[src/rtl/alu_decode_stage.sv]
// Decodes RV32I OP / OP-IMM / LUI instructions into ALU control, operands and write-back info.
// Latency: 1 cycle from accept to out_valid, through a single registered output entry.
// Backpressure: in_ready = !out_valid || out_ready; a held result stays frozen until consumed.
module alu_decode_stage #(
    parameter int DATA_WIDTH = 32
) (
    input  logic                  clk,
    input  logic                  rst_n,
    input  logic                  in_valid,
    output logic                  in_ready,
    input  logic [31:0]           instr,
    input  logic [DATA_WIDTH-1:0] rs1_data,
    input  logic [DATA_WIDTH-1:0] rs2_data,
    input  logic                  flush,
    output logic                  out_valid,
    input  logic                  out_ready,
    output logic [3:0]            alu_ctrl,
    output logic [DATA_WIDTH-1:0] bus_A,
    output logic [DATA_WIDTH-1:0] bus_B,
    output logic [4:0]            rd_addr,
    output logic                  rd_we,
    output logic                  illegal,
    output logic [15:0]           decoded_cnt,
    output logic [15:0]           illegal_cnt
);

    localparam logic [6:0] OPC_OP     = 7'b0110011;
    localparam logic [6:0] OPC_OP_IMM = 7'b0010011;
    localparam logic [6:0] OPC_LUI    = 7'b0110111;
    localparam logic [6:0] F7_ZERO    = 7'b0000000;
    localparam logic [6:0] F7_ALT     = 7'b0100000;

    localparam logic [3:0] ALU_SUB = 4'b0001;
    localparam logic [3:0] ALU_SLL = 4'b0010;
    localparam logic [3:0] ALU_SRL = 4'b1010;
    localparam logic [3:0] ALU_SRA = 4'b1011;

    localparam logic [15:0] CNT_MAX = 16'hFFFF;

    // Decoded view of the current input instruction.
    typedef struct packed {
        logic [3:0]            ctrl;
        logic [DATA_WIDTH-1:0] a;
        logic [DATA_WIDTH-1:0] b;
        logic [4:0]            rd;
        logic                  we;
        logic                  ill;
    } dec_t;

    // funct3 to upper three ALU code bits; only OR/AND swap places relative to funct3.
    function automatic logic [2:0] f3_map(input logic [2:0] f3);
        logic [2:0] m;
        case (f3)
            3'b110:  m = 3'b111;
            3'b111:  m = 3'b110;
            default: m = f3;
        endcase
        return m;
    endfunction

    logic [6:0] opcode;
    logic [2:0] funct3;
    logic [6:0] funct7;
    logic       shift_imm;

    assign opcode    = instr[6:0];
    assign funct3    = instr[14:12];
    assign funct7    = instr[31:25];
    assign shift_imm = (funct3 == 3'b001) || (funct3 == 3'b101);

    dec_t                  dec;
    logic                  legal;
    logic [3:0]            code;
    logic [DATA_WIDTH-1:0] opnd1;
    logic [DATA_WIDTH-1:0] opnd2;
    logic                  swap_ops;

    // Combinational instruction decode and operand selection.
    always_comb begin
        legal = 1'b0;
        code  = 4'b0000;
        opnd1 = rs1_data;
        opnd2 = '0;
        case (opcode)
            OPC_OP: begin
                code  = {f3_map(funct3), instr[30]};
                opnd2 = rs2_data;
                legal = (funct7 == F7_ZERO) ||
                        ((funct7 == F7_ALT) && ((funct3 == 3'b000) || (funct3 == 3'b101)));
            end
            OPC_OP_IMM: begin
                // Only SRAI carries the alternate bit; ADDI has no subtract form.
                code  = {f3_map(funct3), (funct3 == 3'b101) && (funct7 == F7_ALT)};
                opnd2 = shift_imm ? DATA_WIDTH'(instr[24:20])
                                  : DATA_WIDTH'($signed(instr[31:20]));
                case (funct3)
                    3'b001:  legal = (funct7 == F7_ZERO);
                    3'b101:  legal = (funct7 == F7_ZERO) || (funct7 == F7_ALT);
                    default: legal = 1'b1;
                endcase
            end
            OPC_LUI: begin
                code  = 4'b0000;
                opnd1 = '0;
                opnd2 = DATA_WIDTH'({instr[31:12], 12'b0});
                legal = 1'b1;
            end
            default: legal = 1'b0;
        endcase

        // SUB and the shifts take the register value on bus_B.
        swap_ops = (code == ALU_SUB) || (code == ALU_SLL) ||
                   (code == ALU_SRL) || (code == ALU_SRA);

        dec.rd = instr[11:7];
        if (legal) begin
            dec.ctrl = code;
            dec.a    = swap_ops ? opnd2 : opnd1;
            dec.b    = swap_ops ? opnd1 : opnd2;
            dec.we   = (instr[11:7] != 5'd0);
            dec.ill  = 1'b0;
        end else begin
            dec.ctrl = 4'b0000;
            dec.a    = '0;
            dec.b    = '0;
            dec.we   = 1'b0;
            dec.ill  = 1'b1;
        end
    end

    logic                  out_valid_q, out_valid_d;
    dec_t                  out_q, out_d;
    logic [15:0]           decoded_cnt_q, decoded_cnt_d;
    logic [15:0]           illegal_cnt_q, illegal_cnt_d;
    logic                  accept;

    assign in_ready = !out_valid_q || out_ready;
    // Flush wins over any simultaneous accept.
    assign accept   = in_valid && in_ready && !flush;

    // Next-state for the output entry and the saturating event counters.
    always_comb begin
        out_d         = out_q;
        out_valid_d   = out_valid_q;
        decoded_cnt_d = decoded_cnt_q;
        illegal_cnt_d = illegal_cnt_q;

        if (flush) begin
            out_valid_d = 1'b0;
        end else if (accept) begin
            out_valid_d = 1'b1;
            out_d       = dec;
            if (!dec.ill && (decoded_cnt_q != CNT_MAX)) begin
                decoded_cnt_d = decoded_cnt_q + 16'd1;
            end
            if (dec.ill && (illegal_cnt_q != CNT_MAX)) begin
                illegal_cnt_d = illegal_cnt_q + 16'd1;
            end
        end else if (out_ready) begin
            out_valid_d = 1'b0;
        end
    end

    // Output register and counters; reset clears everything asynchronously.
    always_ff @(posedge clk or negedge rst_n) begin
        if (!rst_n) begin
            out_valid_q   <= 1'b0;
            out_q         <= '0;
            decoded_cnt_q <= '0;
            illegal_cnt_q <= '0;
        end else begin
            out_valid_q   <= out_valid_d;
            out_q         <= out_d;
            decoded_cnt_q <= decoded_cnt_d;
            illegal_cnt_q <= illegal_cnt_d;
        end
    end

    assign out_valid   = out_valid_q;
    assign alu_ctrl    = out_q.ctrl;
    assign bus_A       = out_q.a;
    assign bus_B       = out_q.b;
    assign rd_addr     = out_q.rd;
    assign rd_we       = out_q.we;
    assign illegal     = out_q.ill;
    assign decoded_cnt = decoded_cnt_q;
    assign illegal_cnt = illegal_cnt_q;

endmodule

[config.mk]
export PLATFORM = ihp-sg13g2
export DESIGN_NAME = alu_decode_stage
export DESIGN_NICKNAME = d
export VERILOG_FILES = /design/src/rtl/alu_decode_stage.sv
export SDC_FILE = /design/constraint.sdc
export NUM_CORES = 1
export LEC_CHECK = 0
export BUFFER_PORTS_ARGS = -buffer_cell sg13g2_buf_2
export CORE_ASPECT_RATIO = 0.9
export CORE_MARGIN = 20
export CORE_UTILIZATION = 53
export CTS_CLUSTER_SIZE = 5
export DETAILED_ROUTE_END_ITERATION = 10
export PLACE_DENSITY = 0.86
export SYNTH_ARGS = -nofsm -noshare
export SYNTH_HDL_FRONTEND = slang
export SYNTH_SLANG_ARGS = --single-unit
export TNS_END_PERCENT = 50
[constraint.sdc]
create_clock -name clk -period 1.75 [get_ports clk]
set_clock_uncertainty 0.05 [all_clocks]
set_input_delay 0.175 -clock clk [delete_from_list [all_inputs] [get_ports clk]]
set_output_delay 0.175 -clock clk [all_outputs]
set_load 0.1 [all_outputs]
Word level (Yosys, flattened, before mapping):

Cells that the tools add are included.

* output and inout port bits: 109
* logic and storage cells: 64
* input bits: 101
* flip-flop bits (word level): 108

* bitwise gates (word level): 1
* muxes and demuxes: 14
* $add $sub $neg: 2
* equality and inequality tests: 14
* reduce and logical (&&, ||, !) cells: 24

Operator list (number)
* two-way mux 32 bit: 4
* one-hot mux 32 bit (3 select lines): 1
* two-way mux 68 bit: 1
* adder 16 x 1 -> 16 bit, second input constant: 2
* inequality test 16 bit, second input constant: 2
* equality test 7 x 6 -> 1 bit, second input constant: 3
* equality test 3 bit, second input constant: 3
* equality test 4 bit, second input constant: 2
* logical OR 1 bit: 8
* one-hot mux 4 bit (2 select lines): 1
* equality test 7 x 5 -> 1 bit, second input constant: 1
* zero test 7 bit: 1
* logical AND 1 bit: 6
* one-hot mux 3 bit (2 select lines): 1
* AND reduction 3 bit: 2
* nonzero test 5 bit: 1
* equality test 4 x 1 -> 1 bit, second input constant: 1
* equality test 4 x 2 -> 1 bit, second input constant: 1
* equality test 3 x 1 -> 1 bit, second input constant: 1
* zero test 1 bit: 3
* zero test 3 bit: 1
* two-way mux 1 bit: 3
* one-hot mux 1 bit (3 select lines): 1
* nonzero test 3 bit: 1
* other kinds (4): 4

Logic depth before layout (Yosys ltp):

Gate-level depths: netlist (run 1).

* word-level depth: 9
* mapped depth: 10
* depth with buffers taken out: 6

Worst setup path before layout (run 1):

OpenSTA, ideal clock, no wires.

* kind: register to register
* from: register out_valid_q (netlist: out_valid)
* to: register out_q (netlist bit bus_A[21])
* slack: -0.324 ns
* arrival: 1.902 ns
* path buffers: 4
* setup time: 0.122 ns
* required time: 1.578 ns
* cell stages (with the launch flop): 11
* clock period less this slack: 2.074 ns
* path through: dfrbpq_1 > nand2b_1 > nand2_1 > buf_1 > nor2_2 > buf_4 > nor2b_2 > buf_8 > buf_8 > a22oi_1 > o21ai_1

* word-level cells in the longest chain between the ends: 5

Ends and longest elaborated chain
* start: declaration: RTL line 131 `logic out_valid_q, out_valid_d;`
* start signal: assignment: RTL line 172 `out_valid_q <= out_valid_d;`
* zero test 1 bit: RTL line 137 `assign in_ready = !out_valid_q || out_ready;`
* logical OR 1 bit: RTL line 137
* named net in_ready: RTL line 10 `output logic in_ready,`
* logical AND 1 bit (2 in a row): RTL line 139 `assign accept = in_valid && in_ready && !flush;`
* AND reduction 2 bit (no line)
* end signal: assignment: RTL line 173 `out_q <= out_d;`
* end: declaration: RTL line 132 `dec_t out_q, out_d;`

The timed path passes the listed nets, and every way through them passes these cells.
A chain may end at the register's enable or synchronous reset.

Final worst setup path (run 1):

* from: input flush
* to: register out_q (netlist bit bus_A[15])

* word-level cells in the longest chain between the ends: 3
* elaborated cells on any way between the ends: 4
* classes of those cells: bitwise: 1; reduce/logical: 3

Ends and longest elaborated chain
* start: declaration: RTL line 14 `input logic flush,`
* zero test 1 bit: RTL line 139
* logical AND 1 bit: RTL line 139
* AND reduction 2 bit (no line) (*)

Every way passes the cells marked *; elsewhere a longest branch is shown, timed or not.

==> flow_metrics.py, run 1 <==
metrics = {
    "setup_path": {
        "path_class": "input pin to flip-flop",
        "setup_crit_end_kind": "flip-flop",
        "timing.reg2reg.worst_path_depth": 6,
        "arrival_ns": 1.67,
        "cp-start-kind": "input pin",
        "crit_fanout": 8,
        "data_required_time_at_the_worst_endpoint_ns": 1.86,
    },
    "die": {
        "chipWidth_um": 193.2,
        "fp-row-count": 35,
        "placeableCoreArea_um2": 20190,
        "boundaryPins": 210,
        "floorplan.initialDensity_pct": 55.41,
        "tapCellCount": 0,
        "fp.dieH_um": 177.8,
        "area_enclosed_by_the_die_boundary_um2": 34350,
    },
    "routing": {
        "route.layer.metal2.wl_mm": 14.48,
        "ant_nets": 0,
        "detailed_router_s_first_iteration_violation_count": 347,
        "detail_route.first_pass.iterations": 4,
        "avgViaCountPerCell": 6.194,
        "dr.max_layer_used": "Metal5",
        "routed_wire_length_per_instance_um": 29.60,
        "detailroute.wirelength.metal4_um": 700,
        "metal3WireLength_mm": 13.20,
        "residual_drc": 0,
        "finalWirelength_mm": 28.39,
        "routed-via-count": 5940,
    },
    "finish": {
        "proportion_of_layout_cells_with_a_drive_suffix_above_1_pct": 26.80,
        "antenna_cells": 0,
        "finish.net_count": 1047,
        "final_cell_area_um2": 14020,
        "finish.cell_count_without_fillers": 959,
        "flow.area_growth_from_synthesis_pct": 25.26,
    },
    "timing": {
        "grt_setup_unrepaired": "no",
        "minimum_period_implied_by_the_final_worst_setup_slack_ns": 1.563,
        "hold_viol": 0,
        "drv_fanout": 1,
        "hold_slack_ns": 0.02580,
        "setup_failing_eps_final": 0,
        "final_max_tran_viols": 0,
        "worst-slew-pin-transition_ns": 0.2974,
        "max_slew_margin_pct": 88.14,
        "finalSetupTns_ns": 0,
        "clock.fmax_ghz": 0.6399,
        "final_min_period_over_clock_period_pct": 89.29,
    },
    "logic_synthesis": {
        "ys_seq_elements": 108,
        "netlist-cell-type-count": 36,
        "post_synth_most_frequent_cells": "108 x sg13g2_dfrbpq_1, 91 x sg13g2_nand2_1, 73 x sg13g2_nand3_1, 49 x sg13g2_o21ai_1, 46 x sg13g2_a22oi_1",
        "synth_ff_type": "sg13g2_dfrbpq_1",
        "synthesis.nets": 774,
        "syn_avg_cell_area_um2": 16.63,
        "ys_top_cells_by_area": "sg13g2_dfrbpq_1 47%, sg13g2_nand3_1 5.9%, sg13g2_nand2_1 5.9%, sg13g2_a22oi_1 4.5%, sg13g2_o21ai_1 4.0%",
        "yosys.cell_count.top_type": "sg13g2_dfrbpq_1",
        "syn-instance-count": 673,
        "synth-seq-area-share_pct": 47.29,
        "post_synthesis_cell_type_with_the_largest_combined_area": "sg13g2_dfrbpq_1",
        "yosys.area.top_type_share_pct": 47.29,
        "synth_area_um2": 11190,
        "yosys_warnings": 1,
    },
    "cts": {
        "cts_repair_resize_count": 0,
        "h-tree-depth": 4,
        "clkLatencyLatePin_ns": 0.30,
        "clk_pin_slew_worst_paths_ns": 0.03,
        "cts-root-to-sink-buffers": 2,
        "cts_made_buffers": 17,
        "clock_sinks": 108,
        "root_buffer": "sg13g2_buf_8",
        "cts_hold_buf": 4,
        "tritoncts_clock_tree": "done",
        "post-cts-setup-buffers": 0,
    },
    "global_routing": {
        "globalRoute.totalOverflow": 0,
        "first_pass_grt_wire_length_mm": 41.95,
        "grt_use_total_pct": 10.86,
        "grt_max_degree": 17,
        "number_of_global_route_vias_before_repair": 6112,
        "initial_antenna_violation_count": 0,
    },
    "placement": {
        "dp_hpwl_mm": 23.08,
        "buffer_ports.inserted": 209,
        "place.detailed.instances": 922,
        "routabilityCongestion": 0.6001,
        "placed_area_um2": 13080,
    },
    "power": {
        "vdd_drop_max_uv": 11500,
        "leakagePower_nw": 481.0,
        "power.density_nw_per_um2": 455.8,
    },
    "outcome": {
        "violations_in_the_final_reports": "fanout limit",
        "status": "finished, violations left",
    },
    "job": {
        "max_cap_violations": 0,
    },
    "worst_hold_path": {
        "timing.hold.worst.class": "input pin to flip-flop",
        "hold_depth": 2,
    },
}
routing by layer:
metal	GRT usage, %	vias to the layer above
Metal5	0	-
Metal4	0	4
Metal3	18.04	149
Metal2	26.25	2775
Metal1	-	3012
cells in the final DEF (no fill, tap or decap), types with 2 or more instances in the layout:
| cell | count |
|---|---|
| sg13g2_a21o_1 | 15 |
| sg13g2_a21oi_1 | 15 |
| sg13g2_a22oi_1 | 46 |
| sg13g2_and2_1 | 44 |
| sg13g2_and3_1 | 3 |
| sg13g2_and4_1 | 6 |
| sg13g2_buf_1 | 101 |
| sg13g2_buf_16 | 16 |
| sg13g2_buf_2 | 219 |
| sg13g2_buf_4 | 4 |
| sg13g2_buf_8 | 3 |
| sg13g2_dfrbpq_1 | 107 |
| sg13g2_dlygate4sd3_1 | 5 |
| sg13g2_inv_1 | 10 |
| sg13g2_mux2_1 | 22 |
| sg13g2_nand2_1 | 91 |
| sg13g2_nand2b_1 | 5 |
| sg13g2_nand3_1 | 73 |
| sg13g2_nand3b_1 | 3 |
| sg13g2_nand4_1 | 28 |
| sg13g2_nor2_1 | 18 |
| sg13g2_nor2_2 | 2 |
| sg13g2_nor2b_1 | 9 |
| sg13g2_nor3_1 | 6 |
| sg13g2_nor3_2 | 5 |
| sg13g2_nor4_1 | 7 |
| sg13g2_nor4_2 | 4 |
| sg13g2_o21ai_1 | 49 |
| sg13g2_or2_1 | 4 |
| sg13g2_or3_1 | 3 |
| sg13g2_xnor2_1 | 16 |
| sg13g2_xor2_1 | 14 |
power by group:
| part | internal (mW) | switching [mW] | total, mW |
|---|---|---|---|
| Clock | 1.45 | 0.725 | 2.17 |
| Sequential | 3.43 | 0.0504 | 3.48 |
| Combinational | 0.215 | 0.521 | 0.736 |
logic make-up (layout without fill, tap and decap cells):
kind of cell    count (synthesis)  count (layout)  share of synthesized area, %
simple gates                  315             315                         25.85
xor+xnor                       30              30                         3.892
mux                            22              22                         3.568
compound gates                126             126                         11.48
buf+inv                        72             358                         7.914
flops                         108             108                         47.29
per-stage QoR:
step,utilization (%),setup WS (ns),power (mW)
6_report,69.41,0.1874,6.389
5_1_grt,69.41,0.08573,6.542
3_5_place_dp,64.79,0.07265,4.235
3_3_place_gp,64.79,0.1155,4.222
4_1_cts,69.33,0.2198,6.402
2_1_floorplan,-,-0.06016,3.990
cell type report:
type,count,area [um2]
clock buffers,28,829.2
inverters,6,32.66
repair buffers,320,2827
multi-input cells,493,5013
fillers,966,6178
clock inverters,4,21.77
flip-flops and latches,108,5293
final timing paths:
path	startpoint	endpoint	slack, ns
max in group asynchronous	rst_n	bus_A[18]$_DFFE_PN0P_	1.03
max	flush	bus_A[15]$_DFFE_PN0P_	0.19
min reg2reg	bus_B[31]$_DFFE_PN0P_	bus_B[31]$_DFFE_PN0P_	0.23
min	instr[9]	rd_addr[2]$_DFFE_PN0P_	0.03
min in group asynchronous	rst_n	bus_A[11]$_DFFE_PN0P_	0.17
max reg2reg	illegal_cnt[0]$_DFFE_PN0P_	illegal_cnt[13]$_DFFE_PN0P_	0.21
worst max-delay path: stages:
cell and delay [ns]:
sg13g2_dlygate4sd3_1 0.36, sg13g2_buf_2 0.08, sg13g2_nor2b_1 0.08, sg13g2_nand2_1 0.20, sg13g2_nor2_2 0.13, sg13g2_and2_1 0.14, sg13g2_buf_4 0.13, sg13g2_buf_1 0.16
sg13g2_a22oi_1 0.10, sg13g2_o21ai_1 0.12
state kept, by name, summed over array words and instances, names as in the netlist:
signal       cells
out_valid        1
illegal_cnt     16
rd_we            1
decoded_cnt     16
rd_addr          5
bus_B           32
illegal          1
alu_ctrl         4
bus_A           32
(Power assumes the default switching activity.)
==> run 2, diff against run 1 <==
--- a/config.mk
+++ b/config.mk
@@ -7,7 +7,7 @@
 export LEC_CHECK = 0
 export BUFFER_PORTS_ARGS = -buffer_cell sg13g2_buf_2
 export CORE_ASPECT_RATIO = 0.9
-export CORE_MARGIN = 20
+export CORE_MARGIN = 22
 export CORE_UTILIZATION = 53
 export CTS_CLUSTER_SIZE = 5
 export DETAILED_ROUTE_END_ITERATION = 10
==> flow_metrics.py, run 2 (same netlist as run 1, synthesis figures left out) <==
metrics = {
    "outcome": {
        "status": "finished, violations left",
        "violations_in_the_final_reports": "fanout limit",
    },
    "setup_path": {
        "crit_cells": 8,
        "timing.critical_path.cells": "dlygate4sd3_1 > buf_2 > nor2b_1 > and2_1 > nand3_1 > nor2_1 > nand4_1 > xnor2_1",
        "path_class": "input pin to flip-flop",
        "worstSetupEndpoint": "illegal_cnt[10]$_DFFE_PN0P_",
        "crit_slowest_cell": "sg13g2_dlygate4sd3_1",
        "data_required_time_at_the_worst_endpoint_ns": 1.86,
        "arrival_ns": 1.70,
        "setup_crit_end_kind": "flip-flop",
        "worst_r2r_endpoint": "illegal_cnt[10]$_DFFE_PN0P_",
        "cp-start-kind": "input pin",
        "timing.critical_path.max_delay_family": "simple AND/OR/NAND/NOR gates",
        "slowest_delay_ns": 0.37,
        "crit_fanout": 5,
        "reg2reg_slack_ns": 0.19,
        "timing.rr.start": "illegal_cnt[0]$_DFFE_PN0P_",
        "worst_setup_path_startpoint": "flush",
        "path_buf_inv": 2,
        "timing.reg2reg.worst_path_depth": 6,
    },
    "die": {
        "chipWidth_um": 197.2,
        "fp-row-count": 36,
        "boundaryPins": 210,
        "tapCellCount": 0,
        "placeableCoreArea_um2": 20770,
        "floorplan.initialDensity_pct": 53.87,
        "area_enclosed_by_the_die_boundary_um2": 35850,
        "fp.dieH_um": 181.8,
    },
    "routing": {
        "metal3WireLength_mm": 13.05,
        "finalWirelength_mm": 29.21,
        "routed_wire_length_per_instance_um": 30.34,
        "ant_nets": 0,
        "residual_drc": 0,
        "avgViaCountPerCell": 6.219,
        "detailed_router_s_first_iteration_violation_count": 377,
        "detailroute.wirelength.metal4_um": 852,
        "route.layer.metal2.wl_mm": 15.31,
        "routed-via-count": 5989,
        "detail_route.first_pass.iterations": 4,
    },
    "finish": {
        "finish.net_count": 1051,
        "multi_input_area_um2": 5013,
        "flow.area_growth_from_synthesis_pct": 25.70,
        "final_cell_area_um2": 14070,
        "finish.utilization_pct": 67.71,
        "finish.cell_count_without_fillers": 963,
        "filler_cell_count": 998,
        "antenna_cells": 0,
        "final_cell_mix": "217 x sg13g2_buf_2, 107 x sg13g2_dfrbpq_1, 106 x sg13g2_buf_1",
        "proportion_of_layout_cells_with_a_drive_suffix_above_1_pct": 26.69,
        "final_common_cell": "sg13g2_buf_2",
        "final-seq-area_um2": 5293,
    },
    "global_routing": {
        "globalRoute.totalOverflow": 0,
        "initial_antenna_violation_count": 0,
        "number_of_global_route_vias_before_repair": 6043,
        "grt_max_degree": 17,
        "first_pass_grt_wire_length_mm": 43.52,
        "grt_use_total_pct": 10.71,
    },
    "placement": {
        "place.detailed.instances": 927,
        "dp_hpwl_mm": 24.03,
        "buffer_ports.inserted": 209,
        "routabilityCongestion": 0.5926,
        "placed_area_um2": 13150,
    },
    "timing": {
        "hold_viol": 0,
        "hold_slack_ns": 0.02649,
        "final_max_tran_viols": 0,
        "clock.fmax_ghz": 0.6303,
        "final_min_period_over_clock_period_pct": 90.66,
        "setup_failing_eps_final": 0,
        "max_slew_margin_pct": 87.95,
        "worst-slew-pin-transition_ns": 0.3020,
        "grt_setup_unrepaired": "no",
        "minimum_period_implied_by_the_final_worst_setup_slack_ns": 1.587,
        "drv_fanout": 1,
    },
    "power": {
        "intPower_mw": 5.093,
        "clock_power_share_pct": 34.0,
        "vdd_drop_max_uv": 14000,
        "combPwrFrac_pct": 11.5,
        "power.density_nw_per_um2": 455.2,
        "leakagePower_nw": 519.1,
        "swShare_pct": 20.45,
        "seq_power_share_pct": 54.5,
        "netSwitchingPower_mw": 1.309,
    },
    "cts": {
        "clk_pin_slew_worst_paths_ns": 0.03,
        "tritoncts_clock_tree": "done",
        "clkLatencyLatePin_ns": 0.29,
        "clock_sinks": 108,
        "h-tree-depth": 4,
        "root_buffer": "sg13g2_buf_8",
        "cts_made_buffers": 17,
        "post-cts-setup-buffers": 0,
        "cts-root-to-sink-buffers": 2,
    },
    "job": {
        "max_cap_violations": 0,
    },
    "worst_hold_path": {
        "hp-start": "rs1_data[17]",
        "timing.hold.worst.class": "input pin to flip-flop",
    },
}
==> run 2: cell types whose count changed in the layout (fill, tap and decap cells not counted), sizes merged <==
cell,previous run,this run
buf,343,348
dlygate4sd3,5,4
==> run 2: how the worst min path moves through the flow <==
stage	to	cells after the start
2_1_floorplan	out_valid$_DFFE_PN0P_	1
3_3_place_gp	bus_B[7]$_DFFE_PN0P_	2
3_5_place_dp	bus_B[7]$_DFFE_PN0P_	2
4_1_cts	bus_B[24]$_DFFE_PN0P_	3
5_1_grt	bus_B[21]$_DFFE_PN0P_	3
6_report	bus_B[17]$_DFFE_PN0P_	3
==> run 2: per-layer routing <==
layer | global-route usage (%) | share of wire, % | vias up
Metal5 | 0 | 0.017 | -
Metal4 | 0.1241 | 2.9 | 3
Metal3 | 16.85 | 45 | 159
Metal2 | 26.98 | 52 | 2795
Metal1 | - | - | 3032
==> run 2: timing repair <==
item | in CTS | in global routing
hold endpoints to repair | 1 | 2
hold buffers | 2 | 2
resized for setup | 0 | 0
==> run 2: cell type report <==
cell class / count / area share (%)
repair buffers: 324 / 20.45
clock buffers: 28 / 5.895
inverters: 6 / 0.2322
multi-input cells: 493 / 35.64
clock inverters: 4 / 0.1548
flip-flops and latches: 108 / 37.63
==> run 2: worst reg2reg max path, stage delays in order (launching register included) <==
cell             delay [ns]
sg13g2_dfrbpq_1        0.22
sg13g2_and2_1          0.18
sg13g2_and4_1          0.22
sg13g2_nand3_1         0.22
sg13g2_nor2_1          0.18
sg13g2_nand4_1         0.21
sg13g2_xnor2_1         0.15
==> run 2: per-stage QoR <==
step | setup WS, ns | power, mW | TNS (ns)
floorplan | -0.06016 | 3.990 | -0.7640
global placement | 0.1506 | 4.226 | 0
detailed placement | 0.04616 | 4.243 | 0
CTS | 0.1817 | 6.414 | 0
global route | 0.03812 | 6.549 | 0
finish | 0.1635 | 6.402 | 0
==> run 2: power by group through the flow <==
| stage | clock [mW] | combinational [mW] | sequential [mW] |
|---|---|---|---|
| final | 2.17 | 0.739 | 3.49 |
| after global routing | 2.28 | 0.776 | 3.49 |
| after CTS | 2.20 | 0.731 | 3.49 |
| after detailed placement | 0 | 0.725 | 3.52 |
| after global placement | 0 | 0.715 | 3.51 |
| after floorplan | 0 | 0.202 | 3.79 |
==> run 3, diff against run 2 <==
--- a/config.mk
+++ b/config.mk
@@ -11,7 +11,7 @@
 export CORE_UTILIZATION = 53
 export CTS_CLUSTER_SIZE = 5
 export DETAILED_ROUTE_END_ITERATION = 10
-export PLACE_DENSITY = 0.86
+export PLACE_DENSITY_LB_ADDON = 0.2
 export SYNTH_ARGS = -nofsm -noshare
 export SYNTH_HDL_FRONTEND = slang
 export SYNTH_SLANG_ARGS = --single-unit
==> flow_metrics.py, run 3 (same netlist as run 1, synthesis figures left out) <==
metrics = {
    "outcome": {
        "status": "finished, violations left",
        "violations_in_the_final_reports": "fanout limit",
    },
    "timing": {
        "hold_viol": 0,
        "grt_setup_unrepaired": "no",
        "final_max_tran_viols": 0,
        "max_slew_margin_pct": 82.56,
        "setup_failing_eps_final": 0,
        "worst-slew-pin-transition_ns": 0.4374,
        "minimum_period_implied_by_the_final_worst_setup_slack_ns": 1.578,
        "clock.fmax_ghz": 0.6335,
        "final_min_period_over_clock_period_pct": 90.20,
        "drv_fanout": 1,
    },
    "setup_path": {
        "arrival_ns": 1.70,
        "timing.critical_path.cells": "dlygate4sd3_1 > buf_2 > nor2b_1 > nand2_1 > nor2_2 > and2_1 > buf_8 > buf_1 > a22oi_1 > o21ai_1",
        "path_class": "input pin to flip-flop",
        "data_required_time_at_the_worst_endpoint_ns": 1.87,
        "reg2reg_slack_ns": 0.30,
        "cp-start-kind": "input pin",
        "timing.critical_path.max_delay_family": "buffers and inverters",
        "crit_fanout": 8,
        "setup_crit_end_kind": "flip-flop",
        "crit_slowest_cell": "sg13g2_dlygate4sd3_1",
        "slowest_delay_ns": 0.36,
        "path_buf_inv": 4,
    },
    "cts": {
        "h-tree-depth": 4,
        "cts_made_buffers": 17,
        "clock_sinks": 108,
        "cts-root-to-sink-buffers": 2,
        "root_buffer": "sg13g2_buf_8",
        "clk_pin_slew_worst_paths_ns": 0.03,
        "cts_repair_resize_count": 0,
        "clkLatencyLatePin_ns": 0.30,
        "tritoncts_clock_tree": "done",
    },
    "power": {
        "combPwrFrac_pct": 11.6,
        "power.density_nw_per_um2": 454.6,
        "post-layout-total-power_mw": 6.393,
        "swShare_pct": 20.32,
        "seq_power_share_pct": 54.5,
        "clock_power_share_pct": 34.0,
        "leakagePower_nw": 512.8,
        "vdd_drop_max_uv": 8699,
        "netSwitchingPower_mw": 1.299,
        "intPower_mw": 5.093,
    },
    "finish": {
        "filler_cell_count": 1035,
        "final_cell_mix": "226 x sg13g2_buf_2, 107 x sg13g2_dfrbpq_1, 91 x sg13g2_nand2_1",
        "finish.net_count": 1044,
        "flow.area_growth_from_synthesis_pct": 25.68,
        "proportion_of_layout_cells_with_a_drive_suffix_above_1_pct": 28.03,
        "finish.cell_count_without_fillers": 956,
        "final_common_cell": "sg13g2_buf_2",
        "antenna_cells": 0,
    },
    "routing": {
        "routed_wire_length_per_instance_um": 30.65,
        "routed-via-count": 6050,
        "route.layer.metal2.wl_mm": 15.34,
        "residual_drc": 0,
        "avgViaCountPerCell": 6.328,
        "finalWirelength_mm": 29.30,
        "detailroute.wirelength.metal4_um": 857,
        "detailed_router_s_first_iteration_violation_count": 367,
        "detail_route.first_pass.iterations": 4,
        "metal3WireLength_mm": 13.10,
        "ant_nets": 0,
    },
    "global_routing": {
        "number_of_global_route_vias_before_repair": 6148,
        "globalRoute.totalOverflow": 0,
        "first_pass_grt_wire_length_mm": 44.11,
        "initial_antenna_violation_count": 0,
        "grt_use_total_pct": 10.93,
        "grt_max_degree": 17,
    },
    "die": {
        "boundaryPins": 210,
        "placeableCoreArea_um2": 20770,
        "fp.dieH_um": 181.8,
        "tapCellCount": 0,
        "fp-row-count": 36,
        "floorplan.initialDensity_pct": 53.87,
        "area_enclosed_by_the_die_boundary_um2": 35850,
        "chipWidth_um": 197.2,
    },
    "placement": {
        "routabilityCongestion": 0.6114,
        "dp_hpwl_mm": 24.22,
        "buffer_ports.inserted": 209,
        "place.detailed.instances": 921,
    },
    "job": {
        "max_cap_violations": 0,
    },
    "worst_hold_path": {
        "timing.hold.worst.class": "input pin to flip-flop",
    },
}
run 3: changes by cell type in the layout (fill, tap and decap cells not counted), sizes merged:
| cell | change |
|---|---|
| buf | -6 |
| dlygate4sd3 | -1 |
run 3: layout make-up:
class,instances,area [um2],share of cell area (%)
Clock buffer,28,829.2,5.896
Clock inverter,4,21.77,0.1548
Inverter,6,32.66,0.2322
Multi-Input combinational cell,493,5013,35.65
Sequential cell,108,5293,37.63
Timing Repair Buffer,317,2874,20.44
run 3: what timing repair did:
item	4_1_cts	5_1_grt
setup buffers	0	0
hold endpoints to repair	1	1
hold buffers	2	1
run 3: worst min-delay path: stages:
cell and delay (ns):
sg13g2_buf_2 0.06, sg13g2_nand4_1 0.04, sg13g2_nand3_1 0.06
run 3: final timing paths:
path | startpoint | end | cells after the start
max in group asynchronous | rst_n | illegal_cnt[12]$_DFFE_PN0P_ | 3
min in group asynchronous | rst_n | bus_B[30]$_DFFE_PN0P_ | 1
setup reg to reg | out_valid$_DFFE_PN0P_ | bus_A[27]$_DFFE_PN0P_ | 8
hold / removal | rs1_data[6] | bus_A[6]$_DFFE_PN0P_ | 3
setup / recovery | flush | bus_A[27]$_DFFE_PN0P_ | 10
hold reg to reg | bus_A[12]$_DFFE_PN0P_ | bus_A[12]$_DFFE_PN0P_ | 2
run 3: stage by stage:
stage | area, um2 | hold WS (ns) | util, % | setup WS [ns] | TNS [ns]
5_1_grt | 14060 | 0.002566 | 67.71 | 0.08076 | 0
2_1_floorplan | 11230 | 0.1777 | - | -0.06016 | -0.7640
3_5_place_dp | 13160 | 0.2279 | 63.37 | -0.05802 | -0.7756
6_report | 14060 | 0.02763 | 67.71 | 0.1715 | 0
4_1_cts | 14050 | 0.003856 | 67.63 | 0.2002 | 0
3_3_place_gp | 13160 | 0.2219 | 63.37 | 0.04539 | 0
run 3: power groups by stage:
| stage | sequential (mW) | clock [mW] | combinational [mW] |
|---|---|---|---|
| detailed placement | 3.51 | 0 | 0.731 |
| CTS | 3.48 | 2.21 | 0.736 |
| finish | 3.48 | 2.17 | 0.739 |
| floorplan | 3.79 | 0 | 0.202 |
| global placement | 3.51 | 0 | 0.720 |
| global route | 3.49 | 2.30 | 0.778 |
run 3: metal layers:
metal	GRT usage, %	share of wire [%]
Metal5	0	0
Metal4	0.07447	2.9
Metal3	17.42	45
Metal2	27.31	52
